File: config.mk
export PLATFORM = asap7
export DESIGN_NAME = stopwatch_mmss
export DESIGN_NICKNAME = d
export VERILOG_FILES = /design/src/rtl/stopwatch_mmss.sv
export SDC_FILE = /design/constraint.sdc
export NUM_CORES = 1
export LEC_CHECK = 0
export ABC_AREA = 0
export ABC_CLOCK_PERIOD_IN_PS = 360
export BUFFER_PORTS_ARGS = -buffer_cell BUFx2_ASAP7_75t_R
export CELL_PAD_IN_SITES_DETAIL_PLACEMENT = 1
export CELL_PAD_IN_SITES_GLOBAL_PLACEMENT = 1
export CORE_ASPECT_RATIO = 1.1
export CORE_MARGIN = 1
export CORE_UTILIZATION = 30
export CORNER = BC
export DETAILED_ROUTE_END_ITERATION = 7
export PLACE_DENSITY_LB_ADDON = 0.25
export SYNTH_ARGS = -nofsm -noshare
export SYNTH_HDL_FRONTEND = slang
export SYNTH_HIERARCHICAL = 1
export SYNTH_MINIMUM_KEEP_SIZE = 0
export SYNTH_SLANG_ARGS = --single-unit
File: constraint.sdc
# times in ps, capacitances in fF
create_clock -name clk -period 360 [get_ports clk]
set_input_delay 0 -clock clk [delete_from_list [all_inputs] [get_ports clk]]
set_output_delay 0 -clock clk [all_outputs]
set_load 1 [all_outputs]
File: src/rtl/stopwatch_mmss.sv
// stopwatch_mmss: MM:SS stopwatch / countdown timer with debounced buttons
// and four 7-segment digit outputs.
//
// Ports:
//   clk, rst           system clock, synchronous active-high reset
//   btn_start_n        start/stop button (active-low, asynchronous)
//   btn_lap_n          lap/clear button (active-low, asynchronous)
//   mode_down          0 = count up, 1 = count down from preset
//   preset[15:0]       BCD preset {mt, mu, st, su}
//   seg_mt..seg_su     segments a..g (MSB = a), active-high
//   running            time base advancing
//   lap_hold           display frozen while counting continues
//   done               countdown reached 00:00
//   wrap               one-cycle pulse on 59:59 -> 00:00 in up mode

// Button conditioner: 2-FF synchroniser, debouncer, falling-edge pulse.
module stopwatch_mmss_btn #(
    parameter int DEB_CYCLES = 120000
) (
    input  logic clk,
    input  logic rst,
    input  logic btn_n,
    output logic press
);
    localparam int CW = $clog2(DEB_CYCLES + 1);

    logic          s1, s2, deb, deb_d;
    logic [CW-1:0] cnt;

    always_ff @(posedge clk) begin
        if (rst) begin
            s1    <= 1'b1;
            s2    <= 1'b1;
            deb   <= 1'b1;
            deb_d <= 1'b1;
            cnt   <= '0;
        end else begin
            s1    <= btn_n;
            s2    <= s1;
            deb_d <= deb;
            // Count consecutive samples that disagree with the accepted
            // level; any agreeing sample restarts the count.
            if (s2 != deb) begin
                if (cnt == CW'(DEB_CYCLES - 1)) begin
                    deb <= s2;
                    cnt <= '0;
                end else begin
                    cnt <= cnt + 1'b1;
                end
            end else begin
                cnt <= '0;
            end
        end
    end

    // Press = debounced 1->0; the pulse sits in the cycle after the level
    // flips so the consumer acts on the following edge.
    assign press = deb_d & ~deb;
endmodule

module stopwatch_mmss #(
    parameter int CLK_HZ     = 12000000,
    parameter int DEB_CYCLES = 120000
) (
    input  logic        clk,
    input  logic        rst,
    input  logic        btn_start_n,
    input  logic        btn_lap_n,
    input  logic        mode_down,
    input  logic [15:0] preset,
    output logic [6:0]  seg_mt,
    output logic [6:0]  seg_mu,
    output logic [6:0]  seg_st,
    output logic [6:0]  seg_su,
    output logic        running,
    output logic        lap_hold,
    output logic        done,
    output logic        wrap
);
    localparam int             PW   = $clog2(CLK_HZ);
    localparam logic [PW-1:0]  PMAX = PW'(CLK_HZ - 1);

    logic [1:0]    btn_n, press;
    logic          start_p, lap_p, tick, mode;
    logic [PW-1:0] pre;
    logic [15:0]   tm, lat, inc_t, dec_t, pre_c, disp;

    assign btn_n = {btn_lap_n, btn_start_n};

    genvar g;
    generate
        for (g = 0; g < 2; g++) begin : g_btn
            stopwatch_mmss_btn #(.DEB_CYCLES(DEB_CYCLES)) u_btn (
                .clk   (clk),
                .rst   (rst),
                .btn_n (btn_n[g]),
                .press (press[g])
            );
        end
    endgenerate

    assign start_p = press[0];
    assign lap_p   = press[1];
    assign tick    = running && (pre == PMAX);

    function automatic logic [15:0] clamp(input logic [15:0] p);
        clamp[15:12] = (p[15:12] > 4'd5) ? 4'd5 : p[15:12];
        clamp[11:8]  = (p[11:8]  > 4'd9) ? 4'd9 : p[11:8];
        clamp[7:4]   = (p[7:4]   > 4'd5) ? 4'd5 : p[7:4];
        clamp[3:0]   = (p[3:0]   > 4'd9) ? 4'd9 : p[3:0];
    endfunction

    function automatic logic [6:0] seg7(input logic [3:0] d);
        case (d)
            4'd0:    seg7 = 7'b1111110;
            4'd1:    seg7 = 7'b0110000;
            4'd2:    seg7 = 7'b1101101;
            4'd3:    seg7 = 7'b1111001;
            4'd4:    seg7 = 7'b0110011;
            4'd5:    seg7 = 7'b1011011;
            4'd6:    seg7 = 7'b1011111;
            4'd7:    seg7 = 7'b1110000;
            4'd8:    seg7 = 7'b1111111;
            4'd9:    seg7 = 7'b1111011;
            default: seg7 = 7'b0000000;
        endcase
    endfunction

    assign pre_c = clamp(preset);

    // BCD increment with carries su -> st -> mu -> mt, 59:59 rolls to 00:00.
    always_comb begin
        inc_t = tm;
        if (tm[3:0] != 4'd9) inc_t[3:0] = tm[3:0] + 4'd1;
        else begin
            inc_t[3:0] = 4'd0;
            if (tm[7:4] != 4'd5) inc_t[7:4] = tm[7:4] + 4'd1;
            else begin
                inc_t[7:4] = 4'd0;
                if (tm[11:8] != 4'd9) inc_t[11:8] = tm[11:8] + 4'd1;
                else begin
                    inc_t[11:8]  = 4'd0;
                    inc_t[15:12] = (tm[15:12] != 4'd5) ? tm[15:12] + 4'd1 : 4'd0;
                end
            end
        end
    end

    // BCD decrement with borrows.
    always_comb begin
        dec_t = tm;
        if (tm[3:0] != 4'd0) dec_t[3:0] = tm[3:0] - 4'd1;
        else begin
            dec_t[3:0] = 4'd9;
            if (tm[7:4] != 4'd0) dec_t[7:4] = tm[7:4] - 4'd1;
            else begin
                dec_t[7:4] = 4'd5;
                if (tm[11:8] != 4'd0) dec_t[11:8] = tm[11:8] - 4'd1;
                else begin
                    dec_t[11:8]  = 4'd9;
                    dec_t[15:12] = (tm[15:12] != 4'd0) ? tm[15:12] - 4'd1 : 4'd5;
                end
            end
        end
    end

    always_ff @(posedge clk) begin
        if (rst) begin
            tm       <= '0;
            lat      <= '0;
            pre      <= '0;
            mode     <= 1'b0;
            running  <= 1'b0;
            lap_hold <= 1'b0;
            done     <= 1'b0;
            wrap     <= 1'b0;
        end else begin
            wrap <= 1'b0;
            if (!running) mode <= mode_down;
            if (running) pre <= tick ? '0 : pre + 1'b1;

            if (tick) begin
                if (!mode) begin
                    tm   <= inc_t;
                    wrap <= (tm == 16'h5959);
                end else begin
                    tm <= dec_t;
                    if (dec_t == 16'h0000) begin
                        running <= 1'b0;
                        done    <= 1'b1;
                    end
                end
            end

            // Start wins over lap when both pulse in the same cycle.
            if (start_p) begin
                if (running) begin
                    running <= 1'b0;
                end else if (mode && tm == 16'h0000) begin
                    tm <= pre_c;
                    if (pre_c == 16'h0000) begin
                        done <= 1'b1;
                    end else begin
                        running <= 1'b1;
                        done    <= 1'b0;
                    end
                end else begin
                    running <= 1'b1;
                    done    <= 1'b0;
                end
            end else if (lap_p) begin
                if (running) begin
                    lap_hold <= ~lap_hold;
                    // Non-blocking: a coinciding tick still latches pre-tick time.
                    if (!lap_hold) lat <= tm;
                end else begin
                    lap_hold <= 1'b0;
                    done     <= 1'b0;
                    pre      <= '0;
                    tm       <= mode ? pre_c : 16'h0000;
                end
            end
        end
    end

    assign disp   = lap_hold ? lat : tm;
    assign seg_mt = seg7(disp[15:12]);
    assign seg_mu = seg7(disp[11:8]);
    assign seg_st = seg7(disp[7:4]);
    assign seg_su = seg7(disp[3:0]);
endmodule

* Word-level counts from Yosys, hierarchy flattened
Memory sizes are Yosys's and may differ from the RTL's. Cells that the tools add are included. Widths: inputs -> output; s select.
Storage, ports and cells: flip-flop bits (word level) 103, latch bits 0, RAM bits 0, bits in read-only memories 448, input bits 21, logic and storage cells 121, memories 4
Memories:
- (no name shown) | depth 16, width 7, read ports 1, clocked after memory_dff 0, wr ports 0, RTL line 114 | case (d)
- (no name shown) | depth 16, width 7, read ports 1, clocked after memory_dff 0, wr ports 0, RTL line 114
- (no name shown) | depth 16, width 7, read ports 1, clocked after memory_dff 0, wr ports 0, RTL line 114
- (no name shown) | depth 16, width 7, read ports 1, clocked after memory_dff 0, wr ports 0, RTL line 114
Operators by class: add/subtract/negate cells 11, multipliers 0, div/mod/pow operators 0, order comparisons 4, equal/unequal tests 10, shift operators 0, muxes and demuxes 49, bitwise operators 9, reductions and logical operators 16
Operators with widths (number):
- $mux 16 | 9
- $mux 24 | 5
- $mux 4 | 14
- $logic_not 16->1 | 3
- $add 17x1->17 const B | 2
- $eq 17x17->1 const B | 2
- $add 24x1->24 const B | 1
- $eq 24x24->1 const B | 1
- $mux 12 | 2
- $mux 1 | 17
- $add 4x1->4 const B | 4
- $eq 16x15->1 const B | 1
- $mux 8 | 2
- $reduce_bool 4->1 | 4
- $sub 4x1->4 const B | 4
- $reduce_or 3->1 | 3
- $gt 4x3->1 const B | 2
- $gt 4x4->1 const B | 2
- $ne 4x3->1 const B | 2
- $ne 4x4->1 const B | 2
- $not 1->1 | 7
- $reduce_and 2->1 | 3
- $reduce_and 3->1 | 1
- $and 1x1->1 | 2
- other kinds (2) | 4

* Longest topological paths before layout
Gate-level depths: netlist (run 1).
depth in word-level cells 13, gate-level depth with buffers 9

* Cells and area by module
Netlist (run 1), hierarchy kept.
By module, submodules not included:
- stopwatch_mmss | instances 1, cells each 615, area an instance 70.640 um2, sequential area each 17.788 um2
- stopwatch_mmss_btn | instances 2, cells each 99, area an instance 13.968 um2, sequential area each 6.124 um2

* Worst setup path before layout (run 1)
No wires, ideal clock.
path type flip-flop to flip-flop, start point register running, end point register pre[18], library setup time 14.9 ps, arrival time 246.2 ps, data required time 345.1 ps, setup slack 98.9 ps, cell stages (with the launch flop) 9, clock period less this slack 261.1 ps, cell sequence DFFHQNx1 -> BUFx6f -> OR4x2 -> OR3x2 -> OR4x1 -> BUFx6f -> OR4x1 -> XOR2x2 -> AND2x4
On the way: longest elaborated chain between the ends 6
RTL lines:
- start, declared | RTL line 75 | output logic running,
- start signal, assigned | RTL line 173 | running <= 1'b0;
- start signal, assigned | RTL line 189 | running <= 1'b0;
- start signal, assigned | RTL line 198 | running <= 1'b0;
- $logic_and 1x1->1 | RTL line 104 | assign tick = running && (pre == PMAX);
- $mux 24 (2 in a row) | RTL line 180 | if (running) pre <= tick ? '0 : pre + 1'b1;
- $mux 24 | RTL line 212 | if (running) begin
- $mux 24 | RTL line 211 | end else if (lap_p) begin
- $mux 24 * | RTL line 196 | if (start_p) begin
- end signal, assigned | RTL line 180
- end, declared | RTL line 85 | logic [PW-1:0] pre;
Mark *: on every way between the ends. The rest lies on a longest branch, timed or not. A chain may end at the register's enable or synchronous reset.

* Worst setup path in the final report (run 1)
start point register lap_hold, end point output seg_mt[2]
On the way: longest elaborated chain between the ends 2
RTL lines:
- start, declared | RTL line 76 | output logic lap_hold,
- start signal, assigned | RTL line 213 | lap_hold <= ~lap_hold;
- $mux 16
- $mem_v2 16x7
- end, declared | RTL line 71 | output logic [6:0] seg_mt,
No other way between the ends.

==> metrics.md, run 1 <==
| Metric | Value |
|---|---|
| Number of CTS-inserted buffers | 9 |
| Share of the synthesized area in the top cell type | 30.5% |
| HPWL after DPL | 1710 um |
| I/O pin cnt | 53 |
| Synthesized instance count | 813 |
| Via/cell ratio | 7.44 |
| Wirelength per Cell | 2.29 um |
| R2r worst-path depth | 8 |
| Routed wl M4 | 126 um |
| Final Util | 34.1% |
| Req. time, crit path | 360 ps |
| Mean Syn Cell Area | 0.121 um^2 |
| DR pass1 iterations | 4 |
| Post-CTS Setup Inserts | 0 |
| Hold-fix buffers at CTS | 62 |
| Worst Max-Slew Pin Slew | 123 ps |
| Minimum clock period | 297 ps |
| Starting Density | 30.3% |
| Crit path launch type | flip-flop |
| Adder-cell share of the synthesized area | 0% |
| Netlist Area Pre-Place | 98.6 um^2 |
| Setup violations, final | 0 |
| Synth top area cells | DFFHQNx1 (30%), NAND2x1 (6.2%), AND3x1 (5.2%) |
| DRC | 0 |
| CP arrival | 297 ps |
| Async SR Flop Fraction | 0% |
| Post-Route Skew | 4.39 ps |
| Max Freq | 3360 MHz |
| Congestion Overflow GR | 0 |
| Min-Delay Path Depth | 5 |
| Max-slew violations | 0 |
| Setup TNS | 0 ps |
| Max-cap viol count | 0 |
| Largest family of logic cells by synthesized area | simple AND/OR/NAND/NOR gates |
| WL final | 2400 um |
| Xor-xnor portion of the synthesized cell area | 3.95% |
| Post-route clock period utilization | 82.6% |
| Clk sinks | 103 |
| CP max stage delay | 39 ps |
| Peak VDD IR | 0.00189 V |
| Cell variety after synth | 41 |
| Clock transition at path regs | 28 ps |
| Worst-path maximum fanout | 18 |
| CP Depth | 8 |
| Num rows | 70 |
| Synthesis-stage register bit count | 103 |
| Largest net degree at the start of global routing | 32 |
| Syn Nets | 834 |
| Dpl ws | 92.1 ps |
| Final Hold Viols | 0 |
| Lkg Pwr | 74.8 nW |
| Worst hold slack | 5.04 ps |
| Clock latency on the worst-skew pair | 54 ps |
| Vias in the first global route | 7,477 |
| Max Root-Sink Buffers | 2 |
| Filler cells | 1,930 |
| Area leader, netlist | DFFHQNx1 |
| Compound-gate portion of the synthesized area | 22.6% |
| Root Driver | BUFx4 |
| Antenna cells | 0 |
| Buf/Inv on CP | 4 |
| M3 WL | 1240 um |
| Register area share after synthesis | 30.5% |
| Critical-path top delay cell | DFFHQNx1 |
| Total Routing Usage GR | 7.25% |
| Core ar. | 326 um^2 |
| IO buf count | 52 |
| Synth warn | 34 |
| Final GP Congestion | 0.592 |
| Delay-heaviest family, CP | buffers and inverters |
| Layout area overhead | 12.6% |
| CP Capture Type | primary output |
| Status | finished clean |
| Slew HR | 61.4% |
| First-pass GRT wire length | 3760 um |
| Die H | 21.0 um |
| # nets final | 921 |
| RSZ-0062 raised after global routing | false |
| Main synth FF type | DFFHQNx1 |
| Simple-Gate Fraction of Synth Area | 35.8% |
| Resize count post-CTS | 0 |
| Via Count | 7,776 |
| Share of cells above drive strength 1 | 37.1% |
| PnR worst setup slack | 62.7 ps |
| DR iter-0 viols | 186 |
| Chip width | 19.3 um |
| M2 WL | 964 um |
| H-tree Lvls | 3 |
| Critical setup path kind | reg2out |
| CTS tree | done |
| Die area | 405 um^2 |
| DRT antenna net count | 0 |
| Hold Crit Class | in2reg |
| Critical path cell sequence | BUFx3 > INVx1 > BUFx3 > AO21x1 > AND2x2 > AO21x1 > AND2x2 > BUFx2 |
| PD cells | 6970 nW/um^2 |
==> tightest hold or removal path, delay by kind of cell <==
kind | cells | cell delay (ps)
buffers and inverters | 1 | 10
AND/OR/NAND/NOR | 2 | 29
AO/OA/AOI/OAI | 2 | 33
==> through the flow <==
stage,total power (W),std cells,cell area (um^2)
after floorplan,0.000471,813,98.6
after global placement,0.000481,967,103
after detailed placement,0.000481,967,103
after CTS,0.000780,1045,111
after global routing,0.000795,1045,111
final,0.000774,1045,111
==> placed cells by master (no fill, tap or decap), types with 35 or more instances in the layout <==
master    instances
AND2x2           53
AND3x1           59
AO21x1           44
BUFx2           114
DFFHQNx1        103
INVx1            78
NAND2x1          70
OA211x2          43
OR3x1            50
OR4x1            35
==> synthesized netlist by cell type, types with 4 or more instances <==
cell	n
DFFHQNx1	103
INVx1	78
NAND2x1	70
AND3x1	59
AND2x2	53
OR3x1	50
AO21x1	44
OA211x2	43
BUFx2	35
OR4x1	35
OA21x2	32
OR2x2	29
NOR2x1	21
AND4x1	18
OAI21x1	18
OR5x1	18
AOI21x1	13
XNOR2x2	11
XOR2x2	10
AND5x1	9
AO32x1	8
AO31x2	7
BUFx6f	7
NOR3x1	5
OA31x2	5
AO221x1	4
==> power by group <==
group	switching [W]	internal (W)
registers	0.00000129	0.000429
clock network	0.000206	0.0000929
logic	0.0000231	0.0000213
total	0.000231	0.000543
==> cell type report <==
type                    count  area (um^2)  share of cell area, %
clock inverters             7         2.30                   2.08
well taps                 140         4.08                   3.68
flip-flops and latches    103         30.0                   27.1
inverters                  78         3.41                   3.07
clock buffers               9        0.919                  0.828
repair buffers            120         8.84                   7.96
multi-input cells         588         61.4                   55.3
==> metal layers <==
layer	vias up	global-route usage [%]	part of all wire, %
M7	-	0	0
M6	0	0	0
M5	0	2.04	2.7
M4	59	1.56	5.3
M3	299	15.7	52
M2	4333	15.7	40
M1	3085	-	-
==> sequential cells by signal, summed over array words and instances, names as in the netlist <==
signal	count
mode	1
g_btn.u_btn/s1	2
pre	24
lat	16
g_btn.u_btn/s2	2
lap_hold	1
running	1
tm	16
g_btn.u_btn/deb	2
done	1
g_btn.u_btn/cnt	34
g_btn.u_btn/deb_d	2
wrap	1
==> cells by family after synthesis <==
| kind of cell | after synthesis |
|---|---|
| and+or+nand+nor | 376 |
| AOI/OAI and AO/OA | 188 |
| buffers and inverters | 122 |
| DFF | 103 |
| xor gates and xnor gates | 24 |
==> path summary, 6_finish.rpt <==
kind | from | end | slack [ps]
max | lap_hold | seg_mt[2] | 63
min | preset[12] | done | 5
max reg2reg | pre[0] | tm[11] | 72
min reg2reg | g_btn[1].u_btn/s1 | g_btn[1].u_btn/s2 | 29
No activity file was read; power rests on OpenSTA's default activity.
==> run 2, diff against run 1 <==
ABC_CLOCK_PERIOD_IN_PS = 264   (was 360)
clock period = 264 ps   (was 360 ps; I/O delays follow)
==> run 2 against run 1 <==
Net effect:
- die area unchanged
- final cell count up 2.5%
- clock skew up 0.84 ps
- register-to-register slack worse by 62 ps
- clock-buffer cell count up 1
- first-iteration DRC count up 1.1%
- non-clock buffer count up 26
- critical path type is now reg2reg
- critical endpoint is now tm[13]
==> metrics.md, run 2 (synthesis gave the netlist of run 1 again) <==
| Metric | Value |
|---|---|
| Status | finished clean |
| # nets final | 947 |
| Via Count | 7,807 |
| Final Hold Viols | 0 |
| Critical path cell sequence | OR4x1 > OR3x2 > OR4x1 > BUFx3 > OA211x2 > NOR2x1 > OA21x2 > BUFx2 |
| RSZ-0062 raised after global routing | false |
| Post-Route Skew | 5.23 ps |
| Finished Cell Area | 113 um^2 |
| Antenna cells | 0 |
| First-pass GRT wire length | 3740 um |
| Req. time, crit path | 310 ps |
| Commonest non-fill, non-tap cell in the layout | BUFx2 |
| Core ar. | 326 um^2 |
| CP max stage delay | 46 ps |
| Num rows | 70 |
| Clock transition at path regs | 26 ps |
| Worst Max-Slew Pin Slew | 96.1 ps |
| Die area | 405 um^2 |
| Crit path launch type | flip-flop |
| Worst-path maximum fanout | 8 |
| Critical-path top delay cell | DFFHQNx1 |
| HPWL after DPL | 1770 um |
| Via/cell ratio | 7.29 |
| CTS tree | done |
| IO buf count | 52 |
| Commonest non-fill, non-tap cells in the layout | BUFx2 (109), DFFHQNx1 (102), INVx1 (77) |
| DR iter-0 viols | 188 |
| Setup violations, final | 0 |
| DRT antenna net count | 0 |
| Hold Crit Class | in2reg |
| Starting Density | 30.3% |
| Layout area overhead | 14.4% |
| Cell Area, Placed | 105 um^2 |
| Max Freq | 3930 MHz |
| Clk sinks | 103 |
| Final Util | 34.6% |
| Number of CTS-inserted buffers | 9 |
| Final GP Congestion | 0.593 |
| Critical setup path kind | reg2reg |
| Delay-heaviest family, CP | simple AND/OR/NAND/NOR gates |
| Wirelength per Cell | 2.25 um |
| Root Driver | BUFx4 |
| Peak VDD IR | 0.00332 V |
| Chip width | 19.3 um |
| Minimum clock period | 255 ps |
| Buf/Inv on CP | 2 |
| Max-slew violations | 0 |
| Largest net degree at the start of global routing | 32 |
| Largest regs | g_btn.u_btn/cnt x34, pre x24 |
| Most used cell, CP | OR4x1 |
| Die H | 21.0 um |
| Biggest register | g_btn.u_btn/cnt |
| Vias in the first global route | 7,482 |
| H-tree Lvls | 3 |
| Power, Total | 0.00105 W |
| CP Capture Type | flip-flop |
| Post-route clock period utilization | 96.5% |
| Congestion Overflow GR | 0 |
| DR pass1 iterations | 4 |
| WL final | 2410 um |
| CP arrival | 300 ps |
| Max Root-Sink Buffers | 2 |
| Max reg flops | 34 |
| Clock latency on the worst-skew pair | 53 ps |
| Share of cells above drive strength 1 | 39.3% |
| I/O pin cnt | 53 |
| Max-cap viol count | 0 |
| DRC | 0 |
| PD cells | 9270 nW/um^2 |
| Setup TNS | 0 ps |
| Lkg Pwr | 79.4 nW |
| Slew HR | 70.0% |
| Total Routing Usage GR | 7.24% |
[run 2: cell count changes in the layout (fill, tap and decap cells not counted), moves of 2 or more]
cell        before  now
AO21x1          44   42
AO21x2           1    3
BUFx2          114  109
BUFx3            6   34
BUFx6f           0    3
CKINVDCx10       2    0
INVx6            0    3
[run 2: cell type report]
cell class                 count  area [um^2]
multi-input combinational    588         61.4
sequential                   103         30.0
tap                          140         4.08
clock inverter                 6         1.12
fill                        1983          213
inverter                      78         3.43
clock buffer                  10         1.36
timing repair buffer         146         11.4
[run 2: path summary, 6_finish.rpt]
check,from,to,slack [ps],depth (start not counted)
worst max-delay path,pre[5],tm[13],9,8
worst min-delay path,preset[12],tm[12],3,5
worst max register to register,pre[5],tm[13],9,8
worst min register to register,g_btn[1].u_btn/s1,g_btn[1].u_btn/s2,31,1
[run 2: metrics by stage]
stage          worst slack (ps)  std cells  hold slack, ps
2_1_floorplan              2.94        813            3.01
3_3_place_gp               17.1        992            17.8
3_5_place_dp               15.2        992            17.5
4_1_cts                   0.870       1064           0.562
5_1_grt                    2.20       1071           0.263
6_report                   9.30       1071            3.12
[run 2: report_power, final]
part,internal (W),leakage [nW],switching (W)
clock network,0.000156,1.73,0.000242
logic,0.0000295,61.0,0.0000319
registers,0.000585,16.8,0.00000180
total,0.000770,79.4,0.000275
[run 2: repair_timing]
action,in CTS,in global routing
pin swaps,0,2
cloned,0,1
gates resized for setup,3,7
hold buffers,56,0
setup endpoints to repair,2,5
setup buffers,0,6
hold endpoints to repair,36,0
[run 2: metal layers]
metal	vias up	wire, um	GRT usage (%)
M1	3138	-	-
M6	0	0	0
M3	275	1280	16.2
M2	4349	951	15.5
M5	0	63	1.99
M7	-	0	0
M4	45	113	1.15
[run 2: worst register-to-register path, stage delays in order (launching register included)]
cell and delay [ps]:
DFFHQNx1 46, OR4x1 36, OR3x2 36, OR4x1 45
BUFx3 26, OA211x2 23, NOR2x1 8, OA21x2 16
BUFx2 12
==> run 3, diff against run 2 <==
==> constraint.sdc (replaced) <==
# times in ps, capacitances in fF
create_clock -name clk -period 264 [get_ports clk]
set_input_delay 66 -clock clk [delete_from_list [all_inputs] [get_ports clk]]
set_output_delay 66 -clock clk [all_outputs]
set_load 1 [all_outputs]
==> run 3 against run 2 <==
Net effect:
- the flow now finishes with violations (setup timing)
- first-iteration DRC count shrank 23%
- die area is the same
- hold slack gained 23 ps
- register-to-register slack gained 5 ps
- sequential share of layout area shrank 0.11 points
- wire length is essentially flat
- flip-flop and latch count is the same
- cell area grew 0.40%
==> metrics.md, run 3 (synthesis gave the netlist of run 1 again) <==
| Metric | Value |
|---|---|
| Status | finished, violations left |
| Failing checks | setup timing |
| Finished Cell Area | 113 um^2 |
| Crit path launch type | flip-flop |
| Register Area | 30.0 um^2 |
| Clock latency on the worst-skew pair | 54 ps |
| Hold-fix buffers at CTS | 0 |
| M2 WL | 986 um |
| DR pass1 iterations | 3 |
| Worst-path maximum fanout | 6 |
| Worst Max-Slew Pin Slew | 90.1 ps |
| Delay-heaviest family, CP | compound AO/OA/AOI/OAI gates |
| HPWL after DPL | 1810 um |
| CP Capture Type | primary output |
| RSZ-0062 raised after global routing | true |
| Largest regs | g_btn.u_btn/cnt x34, pre x24 |
| Via/cell ratio | 7.35 |
| Commonest non-fill, non-tap cell in the layout | DFFHQNx1 |
| Minimum clock period | 306 ps |
| Final Util | 34.8% |
| Max-cap viol count | 0 |
| Filler cells | 1,940 |
| Max Freq | 3270 MHz |
| Hold endpoint | g_btn[0].u_btn/s1 |
| Multi-input logic area | 62.0 um^2 |
| Slew HR | 71.8% |
| Max-slew violations | 0 |
| WL final | 2410 um |
| IO buf count | 52 |
| Commonest non-fill, non-tap cells in the layout | DFFHQNx1 (102), BUFx3 (79), INVx1 (71) |
| Lkg Pwr | 84.8 nW |
| Power, Total | 0.00105 W |
| PnR worst setup slack | -41.8 ps |
| Starting Density | 30.3% |
| Total Routing Usage GR | 7.17% |
| Die area | 405 um^2 |
| Hold Crit Class | in2reg |
| DRC | 0 |
| I/O pin cnt | 53 |
| Hold Crit Start | btn_start_n |
| Critical setup path kind | reg2out |
| Max reg flops | 34 |
| CTS tree | done |
| Clock transition at path regs | 26 ps |
| Wirelength per Cell | 2.29 um |
| Post-route clock period utilization | 116% |
| CP arrival | 240 ps |
| Critical-path top delay cell | DFFHQNx2 |
| Req. time, crit path | 198 ps |
| Dpl ws | 16.1 ps |
| First-pass GRT wire length | 3740 um |
| Via Count | 7,724 |
| Post-Route Skew | 4.79 ps |
| RR Startpoint | pre[5] |
| Vias in the first global route | 7,383 |
| M3 WL | 1260 um |
| Peak VDD IR | 0.00251 V |
| Cell Area, Placed | 107 um^2 |
| R2r worst-path depth | 6 |
| # nets final | 927 |
| DR iter-0 viols | 145 |
| Reg2reg end | tm[11] |
| Buf/Inv on CP | 3 |
| DRT antenna net count | 0 |
| H-tree Lvls | 3 |
| Min-Delay Path Depth | 2 |
| CP max stage delay | 54 ps |
| Final Hold Viols | 0 |
| Root Driver | BUFx4 |
| Number of CTS-inserted buffers | 9 |
| Max Root-Sink Buffers | 2 |
| Chip width | 19.3 um |
| Critical path cell sequence | BUFx6f > AND2x4 > AO21x1 > OA211x2 > BUFx3 > OAI21x1 > OA211x2 > BUFx3 |
| Layout area overhead | 14.9% |
| Core ar. | 326 um^2 |
| Share of cells above drive strength 1 | 40.1% |
| Setup violations, final | 28 |
| Largest net degree at the start of global routing | 24 |
| PD cells | 9240 nW/um^2 |
| Routed wl M4 | 108 um |
| Congestion Overflow GR | 0 |
| Num rows | 70 |
| Final GP Congestion | 0.593 |
| Antenna cells | 0 |
| Die H | 21.0 um |
| Setup TNS | -932 ps |
| Biggest register | g_btn.u_btn/cnt |
| FF-to-FF setup slack | 14 ps |
| Clk sinks | 103 |
==> run 3: cell types whose count changed in the layout (fill, tap and decap cells not counted), moves of 4 or more <==
cell    change
AND2x2      -4
AND2x4      +4
AO21x1     -10
AO21x2     +10
BUFx2      -73
BUFx3      +45
BUFx6f      +7
INVx1       -6
INVx2       +6
==> run 3: area by class of cell <==
| class | instances | area share, % |
|---|---|---|
| Multi-Input combinational cell | 588 | 54.7 |
| Sequential cell | 103 | 26.5 |
| Timing Repair Buffer | 126 | 9.81 |
| Tap cell | 140 | 3.60 |
| Inverter | 78 | 3.10 |
| Clock buffer | 10 | 1.20 |
| Clock inverter | 6 | 1.04 |
==> run 3: per-stage QoR <==
step / cells / hold WS (ps)
global route: 1051 / 23.0
detailed placement: 1011 / 30.8
finish: 1051 / 26.1
CTS: 1041 / 24.1
floorplan: 813 / 30.4
global placement: 1011 / 30.5
==> run 3: what timing repair did <==
item	4_1_cts	5_1_grt
gates cloned	0	2
gates resized for setup	27	28
pin swaps	9	13
endpoints found under the setup margin	28	28
setup buffers	14	8
==> run 3: power by group <==
part / switching (W) / internal (W) / total [W] / leakage (nW)
Combinational: 0.0000280 / 0.0000193 / 0.0000474 / 66.2
Clock: 0.000252 / 0.000160 / 0.000413 / 1.83
Sequential: 0.00000152 / 0.000585 / 0.000586 / 16.8
Total: 0.000282 / 0.000765 / 0.00105 / 84.8
==> run 3: per-layer routing <==
metal,part of all wire [%],global-route usage (%),up-vias
M1,-,-,3098
M7,0,0,-
M4,4.5,1.26,50
M2,41,16.0,4304
M6,0,0,0
M5,2.0,1.48,0
M3,52,15.8,272
==> run 3: how the worst max path moves through the flow <==
stage,start,end,slack (ps),depth (start not counted)
floorplan,lap_hold,seg_su[0],2,8
global route,lap_hold,seg_su[1],-51,8
global placement,pre[5],tm[11],17,6
detailed placement,pre[5],tm[11],16,6
finish,lap_hold,seg_su[1],-42,8
CTS,lap_hold,seg_su[6],-43,8
